### src/rtl/alu_sched_pkg.sv
// ----------------------------------------------------------------------------
// alu_sched_pkg
// Shared definitions for the ALU request scheduler:
//   - state_t      : scheduler FSM states (IDLE, EXEC, RESP)
//   - ALU_CMD_EQ/LT: the two ALU commands whose branch flag is meaningful
//   - DEF_DW/DEF_CW: default operand and command widths
// ----------------------------------------------------------------------------
package alu_sched_pkg;

    localparam int DEF_DW = 8;
    localparam int DEF_CW = 4;

    localparam logic [3:0] ALU_CMD_EQ = 4'b1101;
    localparam logic [3:0] ALU_CMD_LT = 4'b1110;

    typedef enum logic [1:0] {
        IDLE = 2'd0,
        EXEC = 2'd1,
        RESP = 2'd2
    } state_t;

endpackage

### src/rtl/alu_sched_rr_arb2.sv
// ----------------------------------------------------------------------------
// rr_arb2
// Two-way combinational grant logic.
//   req[1:0] : request bits
//   ptr      : favoured requester when both request (round-robin build)
//   gnt[1:0] : one-hot grant, 00 when nothing requests
// Build option: ALU_FIXED_PRIO_EN selects fixed priority (requester 0 wins
// ties) and leaves ptr unused.
// ----------------------------------------------------------------------------
module rr_arb2 (
    input  logic [1:0] req,
    input  logic       ptr,
    output logic [1:0] gnt
);

`ifdef ALU_FIXED_PRIO_EN
    // Pointer has no meaning with fixed priority; kept for a common port list.
    logic w_unused_ptr;
    assign w_unused_ptr = ptr;

    always_comb begin
        gnt = 2'b00;
        if (req[0]) begin
            gnt = 2'b01;
        end else if (req[1]) begin
            gnt = 2'b10;
        end
    end
`else
    // NOTE: every output of a combinational block gets a default first, so no
    // path through the if/else can leave it unassigned and infer a latch.
    always_comb begin
        gnt = 2'b00;
        if (req == 2'b11) begin
            gnt = ptr ? 2'b10 : 2'b01;
        end else begin
            gnt = req;
        end
    end
`endif

endmodule

### src/rtl/alu_sched.sv
// ----------------------------------------------------------------------------
// alu_sched
// Shares one external combinational ALU between requester 0 (core pipeline)
// and requester 1 (auxiliary engine). A request is accepted in IDLE, its
// operands are registered onto the ALU ports, the result and branch flag are
// captured one cycle later, and a response is held until the granted
// requester takes it.
//
// Ports:
//   clk, reset                 clock, synchronous active-high reset
//   req_valid/req_ready [1:0]  request handshake, bit i = requester i
//   req_cmd0/1, req_a0/1, req_b0/1  request payload per requester
//   rsp_valid [1:0], rsp_ready [1:0]  response handshake per requester
//   rsp_rslt, rsp_one          shared response data, qualified by rsp_valid
//   alu_cmd, alu_inA, alu_inB  registered drive to the external ALU
//   alu_rslt, alu_one          external ALU result and branch flag
//
// Build option: ALU_FIXED_PRIO_EN -> requester 0 always wins ties and the
// round-robin pointer is removed. Default build is round-robin.
// ----------------------------------------------------------------------------
module alu_sched
    import alu_sched_pkg::*;
#(
    parameter int DW = DEF_DW,
    parameter int CW = DEF_CW
) (
    input  logic          clk,
    input  logic          reset,
    input  logic [1:0]    req_valid,
    output logic [1:0]    req_ready,
    input  logic [CW-1:0] req_cmd0,
    input  logic [CW-1:0] req_cmd1,
    input  logic [DW-1:0] req_a0,
    input  logic [DW-1:0] req_a1,
    input  logic [DW-1:0] req_b0,
    input  logic [DW-1:0] req_b1,
    output logic [1:0]    rsp_valid,
    input  logic [1:0]    rsp_ready,
    output logic [DW-1:0] rsp_rslt,
    output logic          rsp_one,
    output logic [CW-1:0] alu_cmd,
    output logic [DW-1:0] alu_inA,
    output logic [DW-1:0] alu_inB,
    input  logic [DW-1:0] alu_rslt,
    input  logic          alu_one
);

    state_t        r_state;
    state_t        w_state_nxt;
    logic          r_gnt;          // index of the requester being served
    logic [CW-1:0] r_alu_cmd;
    logic [DW-1:0] r_alu_inA;
    logic [DW-1:0] r_alu_inB;
    logic [DW-1:0] r_rsp_rslt;
    logic          r_rsp_one;
    logic [1:0]    r_rsp_valid;

    logic [1:0]    w_gnt;
    logic          w_ptr;
    logic          w_accept;
    logic          w_handshake;
    logic          w_is_cmp;

    // ------------------------------------------------------------------
    // Arbitration
    // ------------------------------------------------------------------
`ifdef ALU_FIXED_PRIO_EN
    assign w_ptr = 1'b0;
`else
    logic r_rr_ptr;

    // Pointer moves only when a response completes, so a requester that is
    // accepted but not yet answered is not skipped over.
    always_ff @(posedge clk) begin
        if (reset) begin
            r_rr_ptr <= 1'b0;
        end else if (w_handshake) begin
            r_rr_ptr <= ~r_gnt;
        end
    end

    assign w_ptr = r_rr_ptr;
`endif

    rr_arb2 u_arb (
        .req (req_valid),
        .ptr (w_ptr),
        .gnt (w_gnt)
    );

    // ------------------------------------------------------------------
    // FSM
    // ------------------------------------------------------------------
    // NOTE: sequential state uses non-blocking assignments so every register
    // samples pre-edge values regardless of statement order.
    always_ff @(posedge clk) begin
        if (reset) begin
            r_state <= IDLE;
        end else begin
            r_state <= w_state_nxt;
        end
    end

    always_comb begin
        w_state_nxt = r_state;
        req_ready   = 2'b00;
        w_accept    = 1'b0;
        w_handshake = 1'b0;
        unique case (r_state)
            IDLE: begin
                req_ready = w_gnt;
                if (w_gnt != 2'b00) begin
                    w_accept    = 1'b1;
                    w_state_nxt = EXEC;
                end
            end
            EXEC: begin
                w_state_nxt = RESP;
            end
            RESP: begin
                // Only the granted requester's ready bit completes the response.
                if (rsp_ready[r_gnt]) begin
                    w_handshake = 1'b1;
                    w_state_nxt = IDLE;
                end
            end
            default: begin
                w_state_nxt = IDLE;
            end
        endcase
    end

    // The ALU branch flag is undefined for non-compare commands; masking it
    // keeps an X from ever reaching rsp_one.
    assign w_is_cmp = (r_alu_cmd == CW'(ALU_CMD_EQ)) || (r_alu_cmd == CW'(ALU_CMD_LT));

    // ------------------------------------------------------------------
    // Operand and response registers
    // ------------------------------------------------------------------
    // NOTE: all data registers are reset because they are visible outputs
    // with defined reset values; a reset mid-operation also discards it.
    always_ff @(posedge clk) begin
        if (reset) begin
            r_gnt       <= 1'b0;
            r_alu_cmd   <= '0;
            r_alu_inA   <= '0;
            r_alu_inB   <= '0;
            r_rsp_rslt  <= '0;
            r_rsp_one   <= 1'b0;
            r_rsp_valid <= 2'b00;
        end else begin
            if (w_accept) begin
                r_gnt     <= w_gnt[1];
                r_alu_cmd <= w_gnt[1] ? req_cmd1 : req_cmd0;
                r_alu_inA <= w_gnt[1] ? req_a1   : req_a0;
                r_alu_inB <= w_gnt[1] ? req_b1   : req_b0;
            end
            if (r_state == EXEC) begin
                r_rsp_rslt  <= alu_rslt;
                r_rsp_one   <= w_is_cmp ? alu_one : 1'b0;
                r_rsp_valid <= r_gnt ? 2'b10 : 2'b01;
            end
            if (w_handshake) begin
                r_rsp_valid <= 2'b00;
            end
        end
    end

    assign alu_cmd   = r_alu_cmd;
    assign alu_inA   = r_alu_inA;
    assign alu_inB   = r_alu_inB;
    assign rsp_rslt  = r_rsp_rslt;
    assign rsp_one   = r_rsp_one;
    assign rsp_valid = r_rsp_valid;

endmodule

### config.mk
export PLATFORM = ihp-sg13g2
export DESIGN_NAME = alu_sched
export DESIGN_NICKNAME = d
export VERILOG_FILES = /design/src/rtl/alu_sched_pkg.sv /design/src/rtl/alu_sched_rr_arb2.sv /design/src/rtl/alu_sched.sv
export SDC_FILE = /design/constraint.sdc
export NUM_CORES = 1
export LEC_CHECK = 0
export ABC_AREA = 1
export BUFFER_PORTS_ARGS = -buffer_cell sg13g2_buf_2
export CORE_MARGIN = 17
export CORE_UTILIZATION = 35
export DETAILED_ROUTE_END_ITERATION = 12
export GPL_ROUTABILITY_DRIVEN = 0
export PLACE_DENSITY_LB_ADDON = 0.08
export SKIP_CTS_REPAIR_TIMING = 1
export SYNTH_ARGS = -nofsm -noshare
export SYNTH_HDL_FRONTEND = slang
export SYNTH_SLANG_ARGS = --single-unit
export TNS_END_PERCENT = 10
### constraint.sdc
create_clock -name clk -period 1.15 [get_ports clk]
set_input_delay 0.115 -clock clk [delete_from_list [all_inputs] [get_ports clk]]
set_output_delay 0.115 -clock clk [all_outputs]
set_load 0.02 [all_outputs]
-- Word-level counts from Yosys, hierarchy flattened
Index checks and enable logic that the tools add are counted.
- input bits: 55
- word-level logic and storage cells: 40
- memories: 0
- ROM bits: 0
- register bits after elaboration: 35
- output and inout port bits: 33
- bits in latches: 0
- bits in writable memories: 0
- multipliers: 0
- add/subtract/negate cells: 0
- order comparisons: 1
- reductions and logical operators: 5
- equal/unequal tests: 7
- bitwise gates (word level): 1
- shift-type cells: 0
- muxes and demuxes: 17
- divide/modulo/power cells: 0
- operator list (cell ; count):
    $mux 8 ; 2
    $mux 2 ; 6
    $eq 4x4->1 const B ; 2
    $mux 1 ; 7
    $pmux 2 s3 ; 1
    $eq 2x2->1 const B ; 2
    $mux 4 ; 1
    $ne 2x2->1 const B ; 2
    $eq 2x1->1 const B ; 1
    $logic_not 2->1 ; 1
    $lt 1x2->1 const B ; 1
    $reduce_and 2->1 ; 1
    $reduce_bool 2->1 ; 1
    $reduce_or 2->1 ; 1
    $logic_or 1x1->1 ; 1
    $not 1->1 ; 1

-- Logic depth before layout (Yosys ltp)
Gate-level depths: netlist of run 1.
- depth in word-level cells: 5
- depth in mapped cells: 7
- depth with buffers taken out: 6

-- Modules after synthesis
From an unflattened synthesis of run 1, not the netlist that was laid out.
- cell total of the unflattened synthesis: 277
- area, all modules: 3844.7 um2
- by module, submodules not included (module ; cells each ; seq. area each (um2) ; times used ; area each (um2)):
    alu_sched ; 272 ; 1714.6 ; 1 ; 3790.3
    rr_arb2 ; 5 ; 0.0 ; 1 ; 54.4

-- Worst setup path after synthesis of run 1
Ideal clock, no wire load.
- path type: reg-to-reg
- from: reg r_state[0]
- to: reg r_alu_inA[3], in the netlist alu_inA[3]
- stages on the path, launching flop included: 8
- arrival time: 0.623 ns
- data required time: 1.032 ns
- clock period less this slack: 0.740 ns
- path buffers: 2
- setup slack: 0.410 ns
- library setup time: 0.118 ns
- path through: dfrbpq_1 > nor2_2 > o21ai_1 > buf_4 > inv_4 > buf_8 > nor2b_1 > nor2_2
- longest elaborated chain between the ends: 2
- RTL lines (item ; RTL line ; text):
    start: declaration ; alu_sched.sv:48 ; state_t r_state;
    start signal: assignment ; alu_sched.sv:100 ; r_state <= w_state_nxt;
    $logic_not 2->1 ; alu_sched.sv:109 ; unique case (r_state)
    $mux 1 ; alu_sched.sv:109 ;
    end signal: assignment ; alu_sched.sv:155 ; r_alu_inA <= w_gnt[1] ? req_a1 : req_a0;
    end: declaration ; alu_sched.sv:52 ; logic [DW-1:0] r_alu_inA;
No other way between the ends.
A chain may end at the register's enable or synchronous reset.

-- Final worst setup path of run 1
- from: reg r_rr_ptr
- to: out req_ready[1]
- longest elaborated chain between the ends: 3
- RTL lines (item ; RTL line ; text):
    start: declaration ; alu_sched.sv:70 ; logic r_rr_ptr;
    start signal: assignment ; alu_sched.sv:78 ; r_rr_ptr <= ~r_gnt;
    $mux 2 ; alu_sched_rr_arb2.sv:35 ; gnt = ptr ? 2'b10 : 2'b01;
    $mux 2 ; alu_sched_rr_arb2.sv:34 ; if (req == 2'b11) begin
    $mux 2 ; alu_sched.sv:109 ;
    end: declaration ; alu_sched.sv:30 ; output logic [1:0] req_ready,
No other way between the ends.

==> summary.txt, run 1 <==
STA
  • FMAX: ~1000 MHz
  • Post-layout min period: 0.971 ns
  • Slew at the pin closest to its max-slew limit: approximately 0.21 ns
  • Post-route clock period utilization: between 80 and 90%
  • Unrepaired setup endpoints after global routing: false
  • Final setup fails: 0
  • Final Hold Violating Endpoints: 0
  • TNS Setup: 0 ns
  • Clock skew: ~0.0030 ns
  • Max-slew violations: 0
  • Max-fanout violation count: 0
  • Relative slew margins: 91.6%
  • Hold Slack: ~0.03 ns

CTS
  • Clk root buf: buf_4
  • CTS tree: built
  • TritonCTS Buffers: 9
  • CTS sink cnt: 35
  • CTS max path bufs: 2
  • H-Tree Depth: 3
  • Clock slew at reported path FFs: ~0.04 ns
  • Worst-skew pair later-pin latency: around 0.23 ns

Run
  • MaxCap Viol Count: 0

Synthesis
  • Register area share after synthesis: approximately 47%
  • Synthesized flop and latch total: 35
  • Yosys cell types: 20
  • Mapped Area: 0.00365 sq mm
  • Ys Warns: 1
  • Synth Instances: 260
  • Avg Synthesized Cell Area: 14.0 sq um

Detailed routing
  • Detailed-route DRC error count: 0
  • Final WL: just over 8000 um
  • Vias: 1912
  • Initial drt markers: roughly 100
  • Antenna Nets Post-Route: 0
  • Avg Vias per Cell: about 4.8
  • DRT Pass-1 Iters: 4
  • Wirelength per Cell: 20.7 um

Die
  • Die Y: roughly 140 um
  • Row cnt: 26
  • Die width: between 100 and 150 um
  • Die area: 0.0185 sq mm
  • Core Area: about 0.01 sq mm
  • Initial core utilization: around 37%
  • Tap cells: 0
  • # IOs: 88

Global route
  • Initial antenna violation count: 0
  • Grt total ovfl: 0
  • Tot GR Track Use: 6.36%
  • Vias in the first global route: approximately 2000
  • Pin count of the biggest net entering global routing: 9
  • First-pass GRT wire length: ~13000 um

Final layout
  • Multi-input logic area: approximately 0.0016 sq mm
  • Register Area: ~0.0017 sq mm
  • Area Growth Syn to Fin: 31.3%
  • Fraction of layout cells with a size suffix above 1: a little over a quarter
  • Commonest non-fill, non-tap cell in the layout: buf_2
  • Antenna Cells: 0
  • Commonest cells after routing, fill and taps aside: buf_2 (89), nand2_1 (51), nand3_1 (42), dfrbpq_1 (35), tiehi (35)
  • Core Util, Final: between 40% and 50%
  • Layout filler cell count: 661
  • Final nets: between 400 and 500

Worst setup path
  • CP startpoint kind: flop
  • CP endpoint kind: primary output
  • CP Class: reg2out
  • CP max FO: 8
  • Critical path arrival: roughly 0.86 ns
  • Worst Path Required: ~1.0 ns
  • FF-to-FF path depth: 7

Placed design
  • DP Wirelength: approximately 7000 um
  • # port buffers: 87

Power and ir drop
  • Worst vdd ir: 9.03 mV
  • PD cells: approximately 640 mW/mm^2
  • P_leak: ~340 nW

Hold path
  • Hold Path Depth: 2
  • Hold crit path type: in2reg

Status
  • Outcome: complete, no violations
==> Yosys cell counts <==
library cell / count / share of area [%]
buf_4: 1 / 0.40
buf_8: 5 / 3.2
nor2_1: 21 / 4.2
a21oi_1: 13 / 3.2
buf_1: 8 / 1.6
nand2b_1: 21 / 5.2
inv_1: 16 / 2.4
nor2b_1: 20 / 5.0
nand3_1: 42 / 10
dfrbpq_1: 35 / 47
tiehi: 1 / 0.20
nand2_1: 51 / 10
nand2_2: 1 / 0.30
inv_4: 1 / 0.30
nor3_1: 1 / 0.25
and3_1: 1 / 0.35
buf_2: 5 / 1.2
nor2_2: 5 / 1.5
xor2_1: 1 / 0.40
o21ai_1: 11 / 2.7
==> critical path: stages (launching register included) <==
cell	delay, ns
dfrbpq_1	0.20
nand2_2	0.13
nand2_1	0.07
nand2_1	0.10
inv_1	0.05
buf_2	0.10
==> registers in the layout (all words and copies together), names as in the netlist <==
| name | cells |
|---|---|
| alu_inA | 8 |
| alu_inB | 8 |
| rsp_rslt | 8 |
| alu_cmd | 4 |
| r_state | 2 |
| rsp_valid | 2 |
| r_gnt | 1 |
| r_rr_ptr | 1 |
| rsp_one | 1 |
==> where the power goes <==
part           internal [mW]  total (mW)  switching, mW
combinational          0.275       0.598          0.322
sequential              1.81        1.85         0.0425
clock                  0.300       0.605          0.305
total                   2.38        3.05          0.670
==> final timing paths <==
kind	from	endpoint	slack (ns)
worst max register to register	r_rr_ptr$_SDFFE_PP0P_	alu_cmd[0]$_SDFFE_PP0P_	0.21
worst min register to register	rsp_rslt[6]$_SDFFE_PP0P_	rsp_rslt[6]$_SDFFE_PP0P_	0.29
worst max-delay path	r_rr_ptr$_SDFFE_PP0P_	req_ready[1]	0.18
worst min-delay path	reset	r_state[1]$_SDFFE_PP0P_	0.03
==> cells by family after synthesis <==
| kind of cell | after synthesis | synth area share (%) |
|---|---|---|
| xor gates and xnor gates | 1 | 0.398 |
| other | 1 | 0.199 |
| DFF | 35 | 47.0 |
| buffers and inverters | 36 | 9.15 |
| AOI/OAI and AO/OA | 24 | 5.96 |
| and+or+nand+nor | 163 | 37.3 |
==> through the flow <==
stage | setup slack (ns) | power, mW | cell area [sq um] | std cells
finish | 0.179 | 3.05 | 4790 | 401
global placement | 0.194 | 2.47 | 4640 | 387
floorplan | 0.410 | 2.27 | 3900 | 294
global route | 0.0654 | 3.21 | 4790 | 401
detailed placement | 0.184 | 2.47 | 4640 | 387
CTS | 0.140 | 3.08 | 4790 | 401
==> per-layer routing <==
layer | global-route usage (%) | routed length [um] | vias to the layer above
Metal2 | 17.3 | 4870 | 795
Metal1 | - | - | 1097
Metal5 | 0 | 0 | -
Metal3 | 9.12 | 3370 | 20
Metal4 | 0 | 63 | 0
==> cell type report <==
class	instances	share of cell area (%)
Tie cell	35	5.30
Inverter	17	2.04
Clock inverter	5	0.568
Timing Repair Buffer	112	20.3
Multi-Input combinational cell	188	33.3
Clock buffer	9	2.73
Sequential cell	35	35.8
Power figures use the tool's default switching activity.
==> run 2, diff against run 1 <==
==> constraint.sdc (replaced) <==
create_clock -name clk -period 1 [get_ports clk]
set_input_delay 0.1 -clock clk [delete_from_list [all_inputs] [get_ports clk]]
set_output_delay 0.1 -clock clk [all_outputs]
set_load 0.02 [all_outputs]
==> summary.txt, run 2 (same netlist as run 1, synthesis figures left out) <==
Status
  • Outcome: complete, no violations

Die
  • # IOs: between 80 and 90
  • Row cnt: 26
  • Core Area: 0.0100 sq mm
  • Die Y: 136 um
  • Tap cells: 0
  • Die area: around 0.019 sq mm
  • Die width: about 140 um
  • Initial core utilization: 36.5%

Detailed routing
  • Wirelength per Cell: 20.8 um
  • Metal2 WL: a little over 5000 um
  • Avg Vias per Cell: roughly 4.7
  • Vias: approximately 1900
  • Detailed-route DRC error count: 0
  • Final WL: around 8400 um
  • DR WL Metal3: around 3200 um
  • Antenna Nets Post-Route: 0
  • Metal4 WL: roughly 36 um
  • DRT Pass-1 Iters: 4
  • Initial drt markers: 66

Power and ir drop
  • Total power: around 3.5 mW
  • P_leak: 337 nW
  • PD cells: just over 700 mW/mm^2
  • Worst vdd ir: between 9 and 10 mV

Worst setup path
  • Setup crit start: r_state[0]$_SDFFE_PP0P_
  • CP endpoint kind: flop
  • CP Class: reg2reg
  • CP max FO: 8
  • Worst r2r dst: alu_inA[6]$_SDFFE_PP0P_
  • CP startpoint kind: flop
  • Critical path arrival: 1.01 ns
  • RR Startpoint: r_state[0]$_SDFFE_PP0P_
  • Reg2Reg Setup Slack: 0.11 ns
  • Worst Path Required: between 1 and 1.5 ns
  • FF-to-FF path depth: 7

Hold path
  • Hold crit path type: in2reg
  • WHS Endpoint: r_gnt$_SDFFE_PP0P_
  • Hold_sp: reset
  • Hold Path Depth: 2

Final layout
  • Final nets: 456
  • Commonest non-fill, non-tap cell in the layout: buf_2
  • Layout filler cell count: 640
  • Core Util, Final: about half
  • Finished Layout Cells: 404
  • Area Growth Syn to Fin: 34.2%
  • Antenna Cells: 0
  • Commonest cells after routing, fill and taps aside: buf_2 (89), nand2_1 (49), nand3_1 (42), dfrbpq_1 (35), tiehi (35)
  • Fraction of layout cells with a size suffix above 1: 28.2%

STA
  • Final Hold Violating Endpoints: 0
  • Max-fanout violation count: 0
  • Unrepaired setup endpoints after global routing: false
  • Relative slew margins: around 93%
  • Worst setup margin: between 0.1 and 0.15 ns
  • FMAX: 1120 MHz
  • TNS Setup: 0 ns
  • Max-slew violations: 0
  • Post-route clock period utilization: between 80% and 90%
  • Post-layout min period: ~0.89 ns
  • Clock skew: 0.00726 ns
  • Final setup fails: 0
  • Slew at the pin closest to its max-slew limit: between 0.15 and 0.2 ns

CTS
  • CTS tree: built
  • Clock slew at reported path FFs: around 0.050 ns
  • H-Tree Depth: 3
  • CTS sink cnt: 35
  • Worst-skew pair later-pin latency: approximately 0.23 ns
  • CTS max path bufs: 2
  • TritonCTS Buffers: 9
  • Clk root buf: buf_4

Placed design
  • DP Wirelength: slightly below 7000 um
  • # port buffers: 87
  • Cells after DPL: 388
  • Pre-CTS WS: 0.0792 ns

Global route
  • Pin count of the biggest net entering global routing: 9
  • Tot GR Track Use: around 6.4%
  • First-pass GRT wire length: around 13000 um
  • Vias in the first global route: 1951
  • Initial antenna violation count: 0
  • Grt total ovfl: 0

Run
  • MaxCap Viol Count: 0
run 2: cell count changes in the layout (fill, tap and decap cells not counted), sizes merged:
| cell | before | now |
|---|---|---|
| buf | 121 | 124 |
run 2: layout make-up:
| cell class | instances | area [sq um] | share of cell area [%] |
|---|---|---|---|
| tie | 35 | 254 | 5.18 |
| sequential | 35 | 1710 | 35.0 |
| inverter | 17 | 98.0 | 2.00 |
| multi-input combinational | 188 | 1600 | 32.7 |
| clock inverter | 5 | 27.2 | 0.555 |
| timing repair buffer | 115 | 1070 | 21.9 |
| clock buffer | 9 | 131 | 2.67 |
run 2: where the power goes:
| group | switching (mW) | internal (mW) |
|---|---|---|
| combinational | 0.379 | 0.343 |
| sequential | 0.0468 | 2.08 |
| clock | 0.358 | 0.345 |
| total | 0.783 | 2.76 |
run 2: critical path, stage by stage (launching register included):
cell and delay (ns):
dfrbpq_1 0.20, nor2_2 0.08, o21ai_1 0.07, buf_4 0.12, inv_4 0.05, buf_4 0.11, nor2b_1 0.12, nor2_1 0.04
run 2: how the worst max path moves through the flow:
stage	end	slack [ns]	depth (start not counted)
after floorplan	alu_inA[3]$_SDFFE_PP0P_	0.26	7
after global placement	req_ready[1]	0.07	7
after detailed placement	req_ready[1]	0.08	7
after CTS	req_ready[1]	0.04	5
after global routing	alu_inA[6]$_SDFFE_PP0P_	0.02	7
final	alu_inA[6]$_SDFFE_PP0P_	0.11	7
run 2: stage by stage:
stage | hold slack [ns] | cell area (sq um)
floorplan | 0.153 | 3900
global placement | 0.249 | 4720
detailed placement | 0.259 | 4720
CTS | 0.00834 | 4880
global route | 0.00343 | 4900
finish | 0.0107 | 4900
run 2: routing by layer:
layer	share of wire, %	GRT usage, %	vias up
Metal2	61	17.9	786
Metal5	0	0	-
Metal3	39	8.76	10
Metal1	-	-	1098
Metal4	0.43	0	0
==> run 3, diff against run 2 <==
==> constraint.sdc (replaced) <==
create_clock -name clk -period 0.8 [get_ports clk]
set_input_delay 0.08 -clock clk [delete_from_list [all_inputs] [get_ports clk]]
set_output_delay 0.08 -clock clk [all_outputs]
set_load 0.02 [all_outputs]
==> summary.txt, run 3 (same netlist as run 1, synthesis figures left out) <==
Power and ir drop
  • PD cells: between 800 and 900 mW/mm^2
  • P_leak: roughly 320 nW
  • Worst vdd ir: 29.8 mV
  • Total power: 4.57 mW

Placed design
  • Placed Area: 0.00485 sq mm
  • Pre-CTS WS: -0.0520 ns
  • # port buffers: 87
  • DP Wirelength: just under 7000 um
  • Cells after DPL: 401

STA
  • Unrepaired setup endpoints after global routing: true
  • Hold Slack: between 0.005 and 0.006 ns
  • Clock skew: 0.00651 ns
  • Max-slew violations: 0
  • Post-route clock period utilization: 106%
  • Final setup fails: 6
  • FMAX: around 1200 MHz
  • Worst setup margin: -0.0513 ns
  • TNS Setup: -0.111 ns
  • Final Hold Violating Endpoints: 0
  • Relative slew margins: between 90% and 100%
  • Max-fanout violation count: 0
  • Slew at the pin closest to its max-slew limit: roughly 0.16 ns
  • Post-layout min period: approximately 0.85 ns

Status
  • Outcome: finished with violations
  • Violated checks: setup timing

Worst setup path
  • Critical path arrival: between 0.7 and 0.8 ns
  • FF-to-FF path depth: 7
  • CP endpoint kind: primary output
  • CP startpoint kind: flop
  • CP Class: reg2out
  • CP max FO: 2
  • Worst Path Required: roughly 0.7 ns

Global route
  • Vias in the first global route: 2168
  • Tot GR Track Use: 6.24%
  • Grt total ovfl: 0
  • Pin count of the biggest net entering global routing: 9
  • First-pass GRT wire length: between 10000 and 15000 um
  • Initial antenna violation count: 0

CTS
  • TritonCTS Buffers: 9
  • Worst-skew pair later-pin latency: 0.22 ns
  • CTS max path bufs: 2
  • Clk root buf: buf_4
  • H-Tree Depth: 3
  • CTS sink cnt: 35
  • Clock slew at reported path FFs: 0.04 ns
  • CTS tree: built

Die
  • Tap cells: 0
  • Die Y: 136 um
  • Core Area: between 0.01 and 0.015 sq mm
  • Initial core utilization: 36.5%
  • Row cnt: 26
  • Die area: roughly 0.019 sq mm
  • Die width: 136 um
  • # IOs: slightly below 90

Hold path
  • Hold crit path type: in2reg
  • Hold Path Depth: 2

Detailed routing
  • Wirelength per Cell: around 20 um
  • Initial drt markers: 56
  • DRT Pass-1 Iters: 4
  • Final WL: approximately 8300 um
  • Antenna Nets Post-Route: 0
  • Vias: ~1900
  • Avg Vias per Cell: approximately 4.6
  • Detailed-route DRC error count: 0

Final layout
  • Commonest non-fill, non-tap cell in the layout: buf_2
  • Fraction of layout cells with a size suffix above 1: approximately 34%
  • Core Util, Final: 52.1%
  • Final nets: approximately 470
  • Commonest cells after routing, fill and taps aside: buf_2 (95), nand2_1 (45), nand3_1 (42), tiehi (35), dfrbpq_1 (33)
  • Layout filler cell count: about 640
  • Antenna Cells: 0
  • Fin area: ~0.0052 sq mm
  • Area Growth Syn to Fin: 42.6%
  • Finished Layout Cells: 420

Run
  • MaxCap Viol Count: 0
## run 3: cell types whose count changed in the layout (fill, tap and decap cells not counted), sizes merged
cell	previous run	this run
buf	124	140
## run 3: cell type report
cell class	count	area, sq um	area share [%]
flip-flops and latches	35	1720	33.0
inverters	17	109	2.09
repair buffers	131	1320	25.3
tie cells	35	254	4.88
multi-input cells	188	1650	31.7
clock buffers	9	131	2.51
clock inverters	5	27.2	0.523
## run 3: worst max-delay path, stage by stage, from the launching register on
cell	delay, ns
dfrbpq_2	0.19
nor2_2	0.06
buf_2	0.09
and3_1	0.13
buf_8	0.08
## run 3: final timing paths
kind | startpoint | end | slack (ns)
max | r_state[0]$_SDFFE_PP0P_ | req_ready[0] | -0.05
min | reset | r_gnt$_SDFFE_PP0P_ | 0.006
max reg2reg | r_state[1]$_SDFFE_PP0P_ | alu_inB[3]$_SDFFE_PP0P_ | -0.02
min reg2reg | rsp_rslt[7]$_SDFFE_PP0P_ | rsp_rslt[7]$_SDFFE_PP0P_ | 0.29
## run 3: power by group
part	switching, mW	internal [mW]	total (mW)
combinational	0.504	0.536	1.04
clock	0.439	0.431	0.871
sequential	0.0583	2.60	2.66
## run 3: metal layers
| layer | part of all wire, % | global-route usage (%) | up-vias | routed length, um |
|---|---|---|---|---|
| Metal5 | 0 | 0 | - | 0 |
| Metal4 | 0.64 | 0 | 0 | 53 |
| Metal3 | 40 | 9.43 | 17 | 3310 |
| Metal2 | 59 | 16.3 | 792 | 4890 |
| Metal1 | - | - | 1130 | - |
